<file path="src/rtl/kbd_matrix_scan_if.sv">
// Keypad-side bundle: matrix pins plus the key/ready/ack handshake to the CPU I/O block.
interface kbd_matrix_scan_if;
  logic [3:0] ROW;
  logic [3:0] COL;
  logic [3:0] KEY;
  logic       READY;
  logic       ACK;
  logic       OVR;
  logic       PRESSED;

  modport master (
    input  ROW, ACK,
    output COL, KEY, READY, OVR, PRESSED
  );

  modport slave (
    output ROW, ACK,
    input  COL, KEY, READY, OVR, PRESSED
  );
endinterface

</file>
<file path="src/rtl/kbd_matrix_scan.sv">
// 4x4 key matrix scanner: column drive, full-scan debounce, single-key event reporting
// with a ready/ack handshake and sticky overrun flag.
module kbd_matrix_scan #(
  parameter int in_clock  = 50_000_000,
  parameter int col_rate  = 1000,
  parameter int deb_scans = 4
) (
  input  logic           clk,
  input  logic           rst_n,
  kbd_matrix_scan_if.master bus
);

  localparam int clk_val = in_clock / col_rate - 1;
  localparam int reg_val = (clk_val > 0) ? $clog2(clk_val + 1) : 1;
  localparam logic [reg_val-1:0] presc_last  = reg_val'(clk_val);
  localparam logic [3:0]         stable_goal = 4'(deb_scans - 1);

  typedef enum logic [1:0] {
    IDLE  = 2'd0,
    HELD  = 2'd1,
    MULTI = 2'd2
  } state_t;

  function automatic logic is_onehot(input logic [15:0] v);
    is_onehot = (v != 16'd0) && ((v & (v - 16'd1)) == 16'd0);
  endfunction

  function automatic logic [3:0] bit_index(input logic [15:0] v);
    bit_index = 4'd0;
    for (int i = 15; i >= 0; i--) begin
      if (v[i]) bit_index = 4'(i);
    end
  endfunction

  logic [3:0]         row_meta_r, row_sync_r;
  logic [reg_val-1:0] presc_r;
  logic [1:0]         col_r;
  logic [1:0]         col_nxt_s;
  logic [3:0]         col_out_r;
  logic [15:0]        snap_r, prev_r, deb_r;
  logic [15:0]        snap_done_s;
  logic [3:0]         stable_r, stable_next_s;
  logic               tick_s, scan_end_s;
  state_t             state_r, state_nxt_s;
  logic               event_s;
  logic [3:0]         code_s;
  logic [3:0]         key_r;
  logic               ready_r, ovr_r, pressed_r;

  always_ff @(posedge clk or negedge rst_n) begin
    if (!rst_n) begin
      row_meta_r <= 4'hF;
      row_sync_r <= 4'hF;
    end else begin
      row_meta_r <= bus.ROW;
      row_sync_r <= row_meta_r;
    end
  end

  always_ff @(posedge clk or negedge rst_n) begin
    if (!rst_n)      presc_r <= '0;
    else if (tick_s) presc_r <= '0;
    else             presc_r <= presc_r + 1'b1;
  end

  // The column being sampled has been driven for a whole prescaler period.
  always_comb begin
    tick_s      = (presc_r == presc_last);
    scan_end_s  = tick_s && (col_r == 2'd3);
    col_nxt_s   = col_r + 2'd1;
    snap_done_s = snap_r;
    snap_done_s[{col_r, 2'b00} +: 4] = ~row_sync_r;
    if (snap_done_s == prev_r) begin
      stable_next_s = (stable_r == 4'hF) ? stable_r : stable_r + 4'd1;
    end else begin
      stable_next_s = 4'd0;
    end
  end

  always_ff @(posedge clk or negedge rst_n) begin
    if (!rst_n) begin
      col_r     <= 2'd0;
      col_out_r <= 4'b1110;
      snap_r    <= 16'd0;
      prev_r    <= 16'd0;
      stable_r  <= 4'd0;
      deb_r     <= 16'd0;
    end else if (tick_s) begin
      snap_r    <= snap_done_s;
      col_r     <= col_nxt_s;
      col_out_r <= ~(4'b0001 << col_nxt_s);
      if (scan_end_s) begin
        prev_r   <= snap_done_s;
        stable_r <= stable_next_s;
        if (stable_next_s >= stable_goal) deb_r <= snap_done_s;
      end
    end
  end

  always_ff @(posedge clk or negedge rst_n) begin
    if (!rst_n) state_r <= IDLE;
    else        state_r <= state_nxt_s;
  end

  always_comb begin
    state_nxt_s = state_r;
    case (state_r)
      IDLE: begin
        if (deb_r == 16'd0)     state_nxt_s = IDLE;
        else if (is_onehot(deb_r)) state_nxt_s = HELD;
        else                    state_nxt_s = MULTI;
      end
      HELD: begin
        if (deb_r == 16'd0)     state_nxt_s = IDLE;
        else if (is_onehot(deb_r)) state_nxt_s = HELD;
        else                    state_nxt_s = MULTI;
      end
      MULTI: begin
        if (deb_r == 16'd0) state_nxt_s = IDLE;
        else                state_nxt_s = MULTI;
      end
      default: state_nxt_s = IDLE;
    endcase
  end

  always_comb begin
    event_s = 1'b0;
    code_s  = bit_index(deb_r);
    case (state_r)
      IDLE:    event_s = is_onehot(deb_r);
      HELD:    event_s = 1'b0;
      MULTI:   event_s = 1'b0;
      default: event_s = 1'b0;
    endcase
  end

  // A press arriving with an unread code is dropped unless the CPU acks in the same clock.
  always_ff @(posedge clk or negedge rst_n) begin
    if (!rst_n) begin
      key_r     <= 4'd0;
      ready_r   <= 1'b0;
      ovr_r     <= 1'b0;
      pressed_r <= 1'b0;
    end else begin
      pressed_r <= |deb_r;
      if (event_s) begin
        if (!ready_r) begin
          key_r   <= code_s;
          ready_r <= 1'b1;
        end else if (!bus.ACK) begin
          ovr_r <= 1'b1;
        end else begin
          key_r <= code_s;
        end
      end else if (bus.ACK && ready_r) begin
        ready_r <= 1'b0;
        ovr_r   <= 1'b0;
      end
    end
  end

  assign bus.COL     = col_out_r;
  assign bus.KEY     = key_r;
  assign bus.READY   = ready_r;
  assign bus.OVR     = ovr_r;
  assign bus.PRESSED = pressed_r;

endmodule
</file>
<file path="src/flat_wrapper.sv">
// flat-port wrapper written by rule: the top's interface ports become plain ports
module kbd_matrix_scan_flat 
#(
  parameter int in_clock  = 50_000_000,
  parameter int col_rate  = 1000,
  parameter int deb_scans = 4
)
  (clk, rst_n, bus_ROW, bus_ACK, bus_COL, bus_KEY, bus_READY, bus_OVR, bus_PRESSED);
  kbd_matrix_scan_if bus_i ();
  input  logic clk;
  input  logic rst_n;
  input wire logic [$bits(bus_i.ROW)-1:0] bus_ROW;
  input wire logic [$bits(bus_i.ACK)-1:0] bus_ACK;
  output wire logic [$bits(bus_i.COL)-1:0] bus_COL;
  output wire logic [$bits(bus_i.KEY)-1:0] bus_KEY;
  output wire logic [$bits(bus_i.READY)-1:0] bus_READY;
  output wire logic [$bits(bus_i.OVR)-1:0] bus_OVR;
  output wire logic [$bits(bus_i.PRESSED)-1:0] bus_PRESSED;
  assign bus_i.ROW = bus_ROW;
  assign bus_i.ACK = bus_ACK;
  assign bus_COL = bus_i.COL;
  assign bus_KEY = bus_i.KEY;
  assign bus_READY = bus_i.READY;
  assign bus_OVR = bus_i.OVR;
  assign bus_PRESSED = bus_i.PRESSED;
  kbd_matrix_scan #(.in_clock(in_clock), .col_rate(col_rate), .deb_scans(deb_scans)) u_core (.clk(clk), .rst_n(rst_n), .bus(bus_i));
endmodule
</file>
<file path="config.mk">
export PLATFORM = asap7
export DESIGN_NAME = kbd_matrix_scan_flat
export DESIGN_NICKNAME = d
export VERILOG_FILES = /design/src/rtl/kbd_matrix_scan_if.sv /design/src/rtl/kbd_matrix_scan.sv /design/src/flat_wrapper.sv
export SDC_FILE = /design/constraint.sdc
export NUM_CORES = 1
export LEC_CHECK = 0
export BUFFER_PORTS_ARGS = -buffer_cell BUFx2_ASAP7_75t_R
export CAP_MARGIN = 40
export CORE_ASPECT_RATIO = 0.5
export CORE_MARGIN = 1.2
export CORE_UTILIZATION = 45
export CORNER = BC
export CTS_CLUSTER_SIZE = 30
export DETAILED_ROUTE_END_ITERATION = 10
export PLACE_DENSITY = 0.75
export SLEW_MARGIN = 20
export SYNTH_ARGS = -nofsm -noshare
export SYNTH_HDL_FRONTEND = slang
export SYNTH_SLANG_ARGS = --single-unit
</file>
<file path="constraint.sdc">
# times in ps, capacitances in fF
create_clock -name clk -period 480 [get_ports clk]
set_clock_uncertainty 5 [all_clocks]
set_input_delay 72 -clock clk [delete_from_list [all_inputs] [get_ports clk]]
set_output_delay 72 -clock clk [all_outputs]
set_load 1 [all_outputs]
</file>
# Word-level counts from Yosys, hierarchy flattened
# Cells that the tools add are included.
# totals
word_cells,81
reg_bits,91
output_inout_bits,11
input_bits,7
# op_classes
muxes,32
add_sub_neg,5
bitwise,3
n_reduce_logical,14
n_lt_le_gt_ge,1
n_eq_ne,9
n_shift,3
# ops
operator,n
4-bit two-way mux,20
16-bit logical NOT,2
"16-bit by 1-bit adder with 16-bit output, second input constant",1
16-bit bitwise AND,1
16-bit bitwise mux,1
16-bit == test,1
"16-bit == test, second input constant",1
16-bit two-way mux,1
16-bit nonzero test,1
16-bit OR reduction,1
"4-bit by 6-bit variable shift with 16-bit output, first input constant",1
4-bit by 6-bit indexed part select with 16-bit output,1
"16-bit by 1-bit subtractor with 16-bit output, second input constant",1
4-bit inverter,2
1-bit two-way mux,6
2-bit two-way mux,3
"2-bit inequality test, second input constant",3
4-bit negation with 6-bit output,1
3-bit AND reduction,2
"4-bit by 1-bit adder with 4-bit output, second input constant",1
"2-bit == test, second input constant",2
"4-bit == test, second input constant",1
"4-bit by 2-bit >= comparator with 1-bit output, second input constant",1
2-bit case mux with 2 select lines,1
8 further kinds,11

# Depth between registers and ports, before layout
# Gate-level depths: netlist of the first run.
# logic_depth
ltp_word,18
mapped_depth,10
depth_no_buf,7

# Least setup slack after synthesis of the first run
# Ideal clock, no wire load.
# synth_timing
path_type,flip-flop to flip-flop
start,register u_core.presc_r[0]
end,register u_core.presc_r[14]
n_path_buf,0
t_required_ps,460.4
setup_ps,14.6
synth_period_minus_slack_ps,283.8
stages_incl_launch_ff,8
path_slack_ps,196.2
t_arrival_ps,264.1
cell_sequence,DFFASRHQNx1 > OR4x2 > OR5x1 > OR3x1 > OR3x1 > OR3x2 > XOR2x2 > AND2x2
# synth_between
elab_chain_cells,2
elab_cells_between_ends,3
cone_classes,add/sub: 1; eq/ne: 1; mux: 1
# synth_lines
item,line_no,text
start: declaration,kbd_matrix_scan.sv:36,logic [reg_val-1:0] presc_r;
start signal: assignment,kbd_matrix_scan.sv:63,else presc_r <= presc_r + 1'b1;
16-bit by 1-bit adder with 16-bit output or 16-bit == test (tied branches),"kbd_matrix_scan.sv:63, kbd_matrix_scan.sv:68",
16-bit two-way mux *,kbd_matrix_scan.sv:62,else if (tick_s) presc_r <= '0;
# Mark *: on every way between the ends. The rest lies on a longest branch, timed or not.
# A chain may end at the register's enable or synchronous reset.

# Worst setup path after layout of the first run
# layout_timing
start,register u_core.col_r[0]
end,register u_core.deb_r[10]
# layout_between
elab_chain_cells,7
elab_cells_between_ends,10
cone_classes,add/sub: 1; order compare: 1; eq/ne: 2; shift: 2; mux: 2; reduce/logical: 2
# layout_lines
item,line_no,text
start: declaration,kbd_matrix_scan.sv:37,logic [1:0] col_r;
start signal: assignment,kbd_matrix_scan.sv:90,col_r <= col_nxt_s;
4-bit negation with 6-bit output,kbd_matrix_scan.sv:72,"snap_done_s[{col_r, 2'b00} +: 4] = ~row_sync_r;"
4-bit by 6-bit indexed part select with 16-bit output or 4-bit by 6-bit variable shift with 16-bit output (tied branches),kbd_matrix_scan.sv:72,
16-bit bitwise mux,kbd_matrix_scan.sv:72,
16-bit == test,kbd_matrix_scan.sv:73,if (snap_done_s == prev_r) begin
4-bit two-way mux,kbd_matrix_scan.sv:73,
4-bit by 2-bit >= comparator with 1-bit output,kbd_matrix_scan.sv:95,if (stable_next_s >= stable_goal) deb_r <= snap_done_s;
3-bit AND reduction (no line),--,
end signal: assignment,kbd_matrix_scan.sv:95,
end: declaration,kbd_matrix_scan.sv:40,"logic [15:0] snap_r, prev_r, deb_r;"
# Parallel ways exist; a longest one is shown, timed or not.

==> out/results.ini, run 1 <==
[die]
num_rows = 32
fp.dieH_um = 11.4
core_region_area_um2 = 156
initial_utilization_pct = 47.3
die_area_um2 = 235
io_pins = 18
die_w_um = 20.5

[worst_setup_path]
start_kind = flip-flop
cp_top_family = simple AND/OR/NAND/NOR gates
cp_slowest_cell = DFFASRHQNx1
crit_path_max_fanout = 21
critPathMaxStageDelay_ps = 78
path_buf_inv = 2
crit_arrival_ps = 408
path_class = reg2reg
worstPathRequired_ps = 511
worstSetupEndpointType = flip-flop
worstPathCellList = BUFx3, OR2x2, AND3x1, OR5x1, OR5x1, OR4x1, BUFx3, NOR2x1, OA21x2

[power_and_ir_drop]
p_int_mw = 0.266
p_sw_mw = 0.121
switching_share_pct = 31.3
cellPowerDensity_mw_per_mm2 = 4750
seqPwrFrac_pct = 43.0
p_leak_nw = 44.1
clkPwrFrac_pct = 51.4
comb_power_share_pct = 5.7
ir_drop_mv = 2.38

[sta]
post-route-min-period_ps = 378
tightest_slew_ps = 116
hold_viol = 0
fin_setup_tns_ps = 0
slew_headroom_pct = 63.6
grt_setup_unrepaired = no
timing.final.crit_share_pct = 78.7
fmax_mhz = 2650
setup_violations = 0
hold_ws_ps = 14.1
final_max_slew_viol_count = 0

[clock_network]
clk_pin_slew_ps = 21
cts_resized = 0
cts_tree = built
insertion_delay_ps = 50
numCtsBuffers = 9
clock-root-buffer = BUFx4
cts_setup_buffers = 0
clockBufferDepth = 2
clock-sinks = 91
htreeDepth = 3
cts.hold.buffers_added = 0

[finish]
finalInstanceArea_um2 = 81.6
final_cell_mix = DFFASRHQNx1, TIEHIx1, INVx1
post-route-util_pct = 52.3
antenna_cells = 0
drive_gt1_share_pct = 27.3
final_cells = 691
area_growth_syn_to_layout_pct = 10.7
nets = 629

[job]
drv_cap = 0

[logic_synthesis]
syn_avg_cell_area_um2 = 0.141
synth_comb_area_leader = simple AND/OR/NAND/NOR gates
synth_area_um2 = 73.7
synth_ff_type = DFFASRHQNx1
synth_xor_area_share_pct = 3.27
synth_fa_ha_area_share_pct = 0.178
ys_ff_latch = 91
synth_compound_area_share_pct = 20.0
yosysSeqAreaShare_pct = 46.8
yosys_warnings = 1
netlist_instances = 524
netlist-cell-type-count = 36
synth_simple_gate_area_share_pct = 22.5
ys_async_sr_fraction_pct = 100

[routing]
wl_per_cell_um = 1.88
viasPerCell = 7.21
drc = 0
drtPass1Iterations = 4
vias = 4979
finalWirelength_mm = 1.30
ant_nets = 0
drt-initial-drc-count = 105

[global_routing]
grt_first_pass_wirelength_mm = 2.13
overflow = 0
grt_busiest_layer = M2
use_m4_pct = 1.91
m2_usage_pct = 17.2
grt_usage_pct = 6.85
grt_max_degree = 44
m3_usage_pct = 13.0
grt_pass1_vias = 4464

[placement]
port_buffers = 17
dpl-instance-area_um2 = 79.5
place_congestion = 0.546
hpwl_um = 918
dp_cells = 675

[worst_hold_path]
hp-class = in2reg

[run_status]
status = completed

state kept, by name, summed over array words and instances, names as in the netlist:
| register | flops |
|---|---|
| u_core.bus.COL | 4 |
| u_core.bus.KEY | 4 |
| u_core.bus.OVR | 1 |
| u_core.bus.PRESSED | 1 |
| u_core.bus.READY | 1 |
| u_core.col_r | 2 |
| u_core.deb_r | 16 |
| u_core.presc_r | 16 |
| u_core.prev_r | 16 |
| u_core.row_meta_r | 4 |
| u_core.row_sync_r | 4 |
| u_core.snap_r | 16 |
| u_core.stable_r | 4 |
| u_core.state_r | 2 |
per-layer routing:
| layer | wire, um | up-vias |
|---|---|---|
| M1 | - | 1894 |
| M2 | 539 | 2828 |
| M3 | 621 | 240 |
| M4 | 120 | 17 |
| M5 | 17 | 0 |
| M6 | 0 | 0 |
| M7 | 0 | - |
cell families after synthesis:
| family | Yosys count |
|---|---|
| other cells | 1 |
| flops | 91 |
| simple gates | 182 |
| fa+ha+maj | 1 |
| buf+inv | 96 |
| xor+xnor | 15 |
| compound gates | 138 |
stage by stage:
stage	total power, mW	worst slack [ps]
global route	0.399	93.2
global placement	0.192	114
floorplan	0.184	196
CTS	0.390	106
detailed placement	0.194	110
finish	0.388	102
power by group through the flow:
stage | clock network [mW] | logic (mW) | registers, mW
3_5_place_dp | 0 | 0.0218 | 0.172
3_3_place_gp | 0 | 0.0196 | 0.172
4_1_cts | 0.202 | 0.0218 | 0.166
5_1_grt | 0.209 | 0.0236 | 0.167
6_report | 0.199 | 0.0220 | 0.167
2_1_floorplan | 0 | 0.0140 | 0.170
area by class of cell:
type,count,area [um^2]
clock buffers,13,1.74
clock inverters,3,0.292
fillers,790,74.3
inverters,69,3.05
multi-input cells,336,33.9
flip-flops and latches,91,34.5
well taps,64,1.87
tie cells,91,3.98
repair buffers,24,2.26
synthesized netlist by cell type, drive strengths merged, types with 5 or more instances:
master	n	area share, %
BUF	27	3.0
OR4	9	1.3
AND3	31	3.7
NAND2	38	4.5
OR5	7	1.1
NOR2	19	2.3
DFFASRHQN	91	47
XOR2	10	2.2
OA211	18	2.8
OA21	60	8.3
INV	69	4.1
OR3	32	3.8
XNOR2	5	1.1
AND2	26	3.2
OAI21	10	1.6
AO21	30	3.6
AOI21	8	1.3
AND4	15	2.1
worst reg2reg max path: cells and delay by family (launching register included):
family / cells / stage delay [ps]
buf+inv: 2 / 61
compound gates: 1 / 29
flops: 1 / 78
simple gates: 6 / 191
final timing paths:
path | start | end | slack, ps | cells past startpoint
hold reg to reg | u_core.row_meta_r[3] | u_core.row_sync_r[3] | 24 | 1
hold / removal | bus_ROW[2] | u_core.row_meta_r[2] | 14 | 1
setup / recovery | u_core.col_r[0] | u_core.deb_r[10] | 102 | 9
setup reg to reg | u_core.col_r[0] | u_core.deb_r[10] | 102 | 9
max in group asynchronous | rst_n | u_core.deb_r[11] | 366 | 2
min in group asynchronous | rst_n | u_core.snap_r[6] | 29 | 1
(Power assumes the default switching activity.)
==> run 2, diff against run 1 <==
Clock period 480 ps to 350 ps, I/O delays scaled along.
==> run 2 against run 1 <==
  * Combinational power rose by 31%
  * Wire length fell by 0.46%
  * Critical path depth fell by 1
  * First-iteration DRC count rose by 38%
  * Non-clock buffer count rose by 6
  * Register-to-register slack got worse by 76 ps
  * Maximum frequency rose by 17%
  * Sequential share of layout area barely moved
  * Largest power group unchanged
==> out/results.ini, run 2 (synthesis gave the netlist of run 1 again) <==
[worst_setup_path]
crit_path_max_fanout = 16
endpoint = u_core.deb_r[11]
critPathMaxStageDelay_ps = 74
path_buf_inv = 1
worstReg2RegEnd = u_core.deb_r[11]
worstPathRequired_ps = 380
worstSetupEndpointType = flip-flop
path_class = reg2reg
cp_slowest_cell = DFFASRHQNx1
crit_cells = 8
crit_arrival_ps = 353
cp-startpoint = u_core.col_r[0]
rrSetupSlack_ps = 27
start_kind = flip-flop
cp_top_family = simple AND/OR/NAND/NOR gates
worstReg2RegStart = u_core.col_r[0]
rr_worst_depth = 8
worstPathCellList = BUFx6f, OR3x1, AND2x2, AO211x2, OR5x1, OR4x1, NOR2x1, OA21x2

[finish]
area_growth_syn_to_layout_pct = 10.6
nets = 635
final_cell_mix = DFFASRHQNx1, TIEHIx1, INVx1
antenna_cells = 0
fill_cells = 814
drive_gt1_share_pct = 28.0

[sta]
grt_setup_unrepaired = no
fmax_mhz = 3090
fin_setup_tns_ps = 0
slew_headroom_pct = 53.8
hold_ws_ps = 6.88
timing.final.crit_share_pct = 92.3
tightest_slew_ps = 148
post-route-min-period_ps = 323
hold_viol = 0
setup_violations = 0
final_max_slew_viol_count = 0

[worst_hold_path]
holdPathStages = 2
hp-class = in2reg

[power_and_ir_drop]
p_leak_nw = 44.2
cellPowerDensity_mw_per_mm2 = 6090
ir_drop_mv = 1.79

[routing]
viasPerCell = 7.23
vias = 5038
drc = 0
ant_nets = 0
wl_per_cell_um = 1.86
drt-initial-drc-count = 145
drtPass1Iterations = 4
finalWirelength_mm = 1.29

[clock_network]
clock-root-buffer = BUFx4
clock-sinks = 91
cts_tree = built
clk_pin_slew_ps = 21
numCtsBuffers = 9
cts_resized = 0
insertion_delay_ps = 50
clockBufferDepth = 2
htreeDepth = 3

[job]
drv_cap = 0

[die]
fp.dieH_um = 11.4
io_pins = 18
die_w_um = 20.5
core_region_area_um2 = 156
initial_utilization_pct = 47.3
die_area_um2 = 235
num_rows = 32

[placement]
port_buffers = 17
place_congestion = 0.546
hpwl_um = 922

[global_routing]
grt_usage_pct = 6.83
grt_pass1_vias = 4425
m2_usage_pct = 16.9
use_m4_pct = 2.01
overflow = 0
grt_busiest_layer = M2
m3_usage_pct = 13.1
grt_max_degree = 41
grt_first_pass_wirelength_mm = 2.12

[run_status]
status = completed

-- run 2: changes by cell type in the layout (fill, tap and decap cells not counted), sizes merged --
cell	delta
BUF	+6
-- run 2: layer usage --
layer | wire length, um | vias to the layer above
M6 | 0 | 0
M1 | - | 1906
M4 | 116 | 18
M5 | 17 | 0
M7 | 0 | -
M2 | 533 | 2879
M3 | 626 | 235
-- run 2: what timing repair did --
action                                 in CTS  in global routing
setup buffers                               0                  0
endpoints found under the hold margin       4                  0
hold buffers                                4                  0
-- run 2: per-stage QoR --
stage                     util, %  total power [mW]  instance area (um^2)  setup slack (ps)  std cells
final                        52.3             0.496                  81.5              26.9        697
after global routing         52.3             0.513                  81.5              19.1        697
after CTS                    52.3             0.500                  81.5              29.1        697
after detailed placement     51.0             0.264                  79.5              32.8        677
after global placement       51.0             0.263                  79.5              36.5        677
after floorplan                 -             0.252                  77.6              66.2        614
-- run 2: power breakdown --
group          switching, mW  internal (mW)  total [mW]
combinational         0.0216        0.00729      0.0289
clock                  0.132          0.106       0.238
sequential           0.00349          0.225       0.229
-- run 2: how the worst min path moves through the flow --
stage	startpoint	endpoint	slack (ps)
after floorplan	rst_n	u_core.bus.COL[1]	22
after global routing	bus_ROW[2]	u_core.row_meta_r[2]	3
after CTS	bus_ROW[2]	u_core.row_meta_r[2]	5
final	bus_ROW[2]	u_core.row_meta_r[2]	7
after global placement	u_core.row_meta_r[1]	u_core.row_sync_r[1]	26
after detailed placement	u_core.row_meta_r[0]	u_core.row_sync_r[0]	26
-- run 2: worst reg2reg max path, stage by stage (launching register included) --
cell and delay, ps:
DFFASRHQNx1 74, BUFx6f 30, OR3x1 29, AND2x2 21
AO211x2 17, OR5x1 32, OR4x1 32, NOR2x1 43
OA21x2 28
-- run 2: area by class of cell --
class	count	area, um^2	share of cell area (%)
Inverter	69	3.05	3.74
Tap cell	64	1.87	2.29
Multi-Input combinational cell	336	33.9	41.6
Clock inverter	3	0.248	0.304
Timing Repair Buffer	30	2.49	3.06
Tie cell	91	3.98	4.88
Clock buffer	13	1.47	1.81
Sequential cell	91	34.5	42.3
==> run 3, diff against run 2 <==
Settings changed: CORE_ASPECT_RATIO 0.5 to 0.75, RECOVER_POWER from default to 25.
==> run 3 against run 2 <==
  * Core utilization fell by 0.11 points
  * Hold slack got worse by 1.4 ps
  * Largest power group unchanged
  * Clock power grew 5%
  * Critical path type unchanged
  * Worst setup slack got worse by 4.9 ps
==> out/results.ini, run 3 (synthesis gave the netlist of run 1 again) <==
[placement]
dp_cells = 693
place_congestion = 0.566
hpwl_um = 982
port_buffers = 17
dpl-instance-area_um2 = 79.9
dp_slack_ps = 31.0

[clock_network]
clock-sinks = 91
numCtsBuffers = 9
cts_tree = built
clockBufferDepth = 2
insertion_delay_ps = 50
htreeDepth = 3
clk_pin_slew_ps = 23
clock-root-buffer = BUFx4

[sta]
hold_viol = 0
final_max_slew_viol_count = 0
worst_slack_ps = 22.0
hold_ws_ps = 5.45
setup_violations = 0
timing.final.crit_share_pct = 93.7
fin_setup_tns_ps = 0
tightest_slew_ps = 149
grt_setup_unrepaired = no
post-route-min-period_ps = 328
slew_headroom_pct = 53.3
fmax_mhz = 3050

[finish]
final_cells = 713
final_cell_mix = DFFASRHQNx1, TIEHIx1, INVx1
post-route-util_pct = 52.2
finalInstanceArea_um2 = 82.8
antenna_cells = 0
drive_gt1_share_pct = 28.0
nets = 635
area_growth_syn_to_layout_pct = 12.3

[worst_setup_path]
crit_path_max_fanout = 16
crit_arrival_ps = 360
path_class = reg2reg
rr_worst_depth = 7
worstPathRequired_ps = 382
worstSetupEndpointType = flip-flop
start_kind = flip-flop

[worst_hold_path]
holdPathStages = 2
hp-class = in2reg

[die]
fp.dieH_um = 13.5
die_w_um = 17.2
die_area_um2 = 232
num_rows = 40
io_pins = 18
initial_utilization_pct = 46.4
core_region_area_um2 = 159

[routing]
wl_per_cell_um = 1.89
finalWirelength_mm = 1.35
highest_layer = M5
wl_m4_um = 138
m2_length_um = 545
vias = 5179
ant_nets = 0
drc = 0
drt-initial-drc-count = 111
m3_length_um = 645
viasPerCell = 7.26
drtPass1Iterations = 4

[power_and_ir_drop]
ir_drop_mv = 2.79
power_mw = 0.506
cellPowerDensity_mw_per_mm2 = 6110
p_leak_nw = 44.3

[global_routing]
overflow = 0
grt_first_pass_wirelength_mm = 2.23
grt_pass1_vias = 4573
grt_max_degree = 46
grt_usage_pct = 7.24

[job]
drv_cap = 0

[run_status]
status = completed

[run 3: cell types whose count changed in the layout (fill, tap and decap cells not counted)]
cell,previous run,this run
CKINVDCx5p33,0,4
INVx4,0,2
BUFx8,1,0
INVx3,2,0
BUFx6f,3,2
BUFx2,23,22
INVx5,1,0
[run 3: layout make-up]
cell class | instances | area (um^2)
Fill cell | 827 | 75.9
Sequential cell | 91 | 34.5
Multi-Input combinational cell | 336 | 33.9
Tie cell | 91 | 3.98
Inverter | 69 | 3.05
Timing Repair Buffer | 30 | 2.42
Tap cell | 80 | 2.33
Clock inverter | 6 | 1.46
Clock buffer | 10 | 1.15
[run 3: layer usage]
layer / up-vias / global-route usage, %
M7: - / 0
M6: 0 / 0
M5: 0 / 1.25
M4: 22 / 1.93
M3: 333 / 13.7
M2: 2918 / 18.6
M1: 1906 / -
[run 3: timing repair]
item / 4_1_cts / 5_1_grt
resized for setup: 0 / 0
setup buffers: 0 / 0
hold buffers: 4 / 0
hold endpoints to repair: 4 / 0
[run 3: worst paths after layout]
check / start / slack, ps / endpoint
max: u_core.col_r[0] / 22 / u_core.deb_r[6]
min: bus_ROW[1] / 5 / u_core.row_meta_r[1]
max reg2reg: u_core.col_r[0] / 22 / u_core.deb_r[6]
min reg2reg: u_core.row_meta_r[3] / 25 / u_core.row_sync_r[3]
max in group asynchronous: rst_n / 208 / u_core.snap_r[10]
min in group asynchronous: rst_n / 17 / u_core.presc_r[15]
[run 3: worst max-delay path, stage by stage, from the launching register on]
cell and delay, ps:
DFFASRHQNx1 76, INVx2 39, NAND2x1 28, OA211x2 31
OR5x1 29, OR4x1 31, NOR2x1 43, OA21x2 28
[run 3: power breakdown]
group	internal, mW	switching (mW)	leakage [nW]	total (mW)
sequential	0.225	0.00351	9.33	0.228
combinational	0.00689	0.0217	33.5	0.0286
clock	0.0958	0.153	1.42	0.249
total	0.327	0.178	44.3	0.506
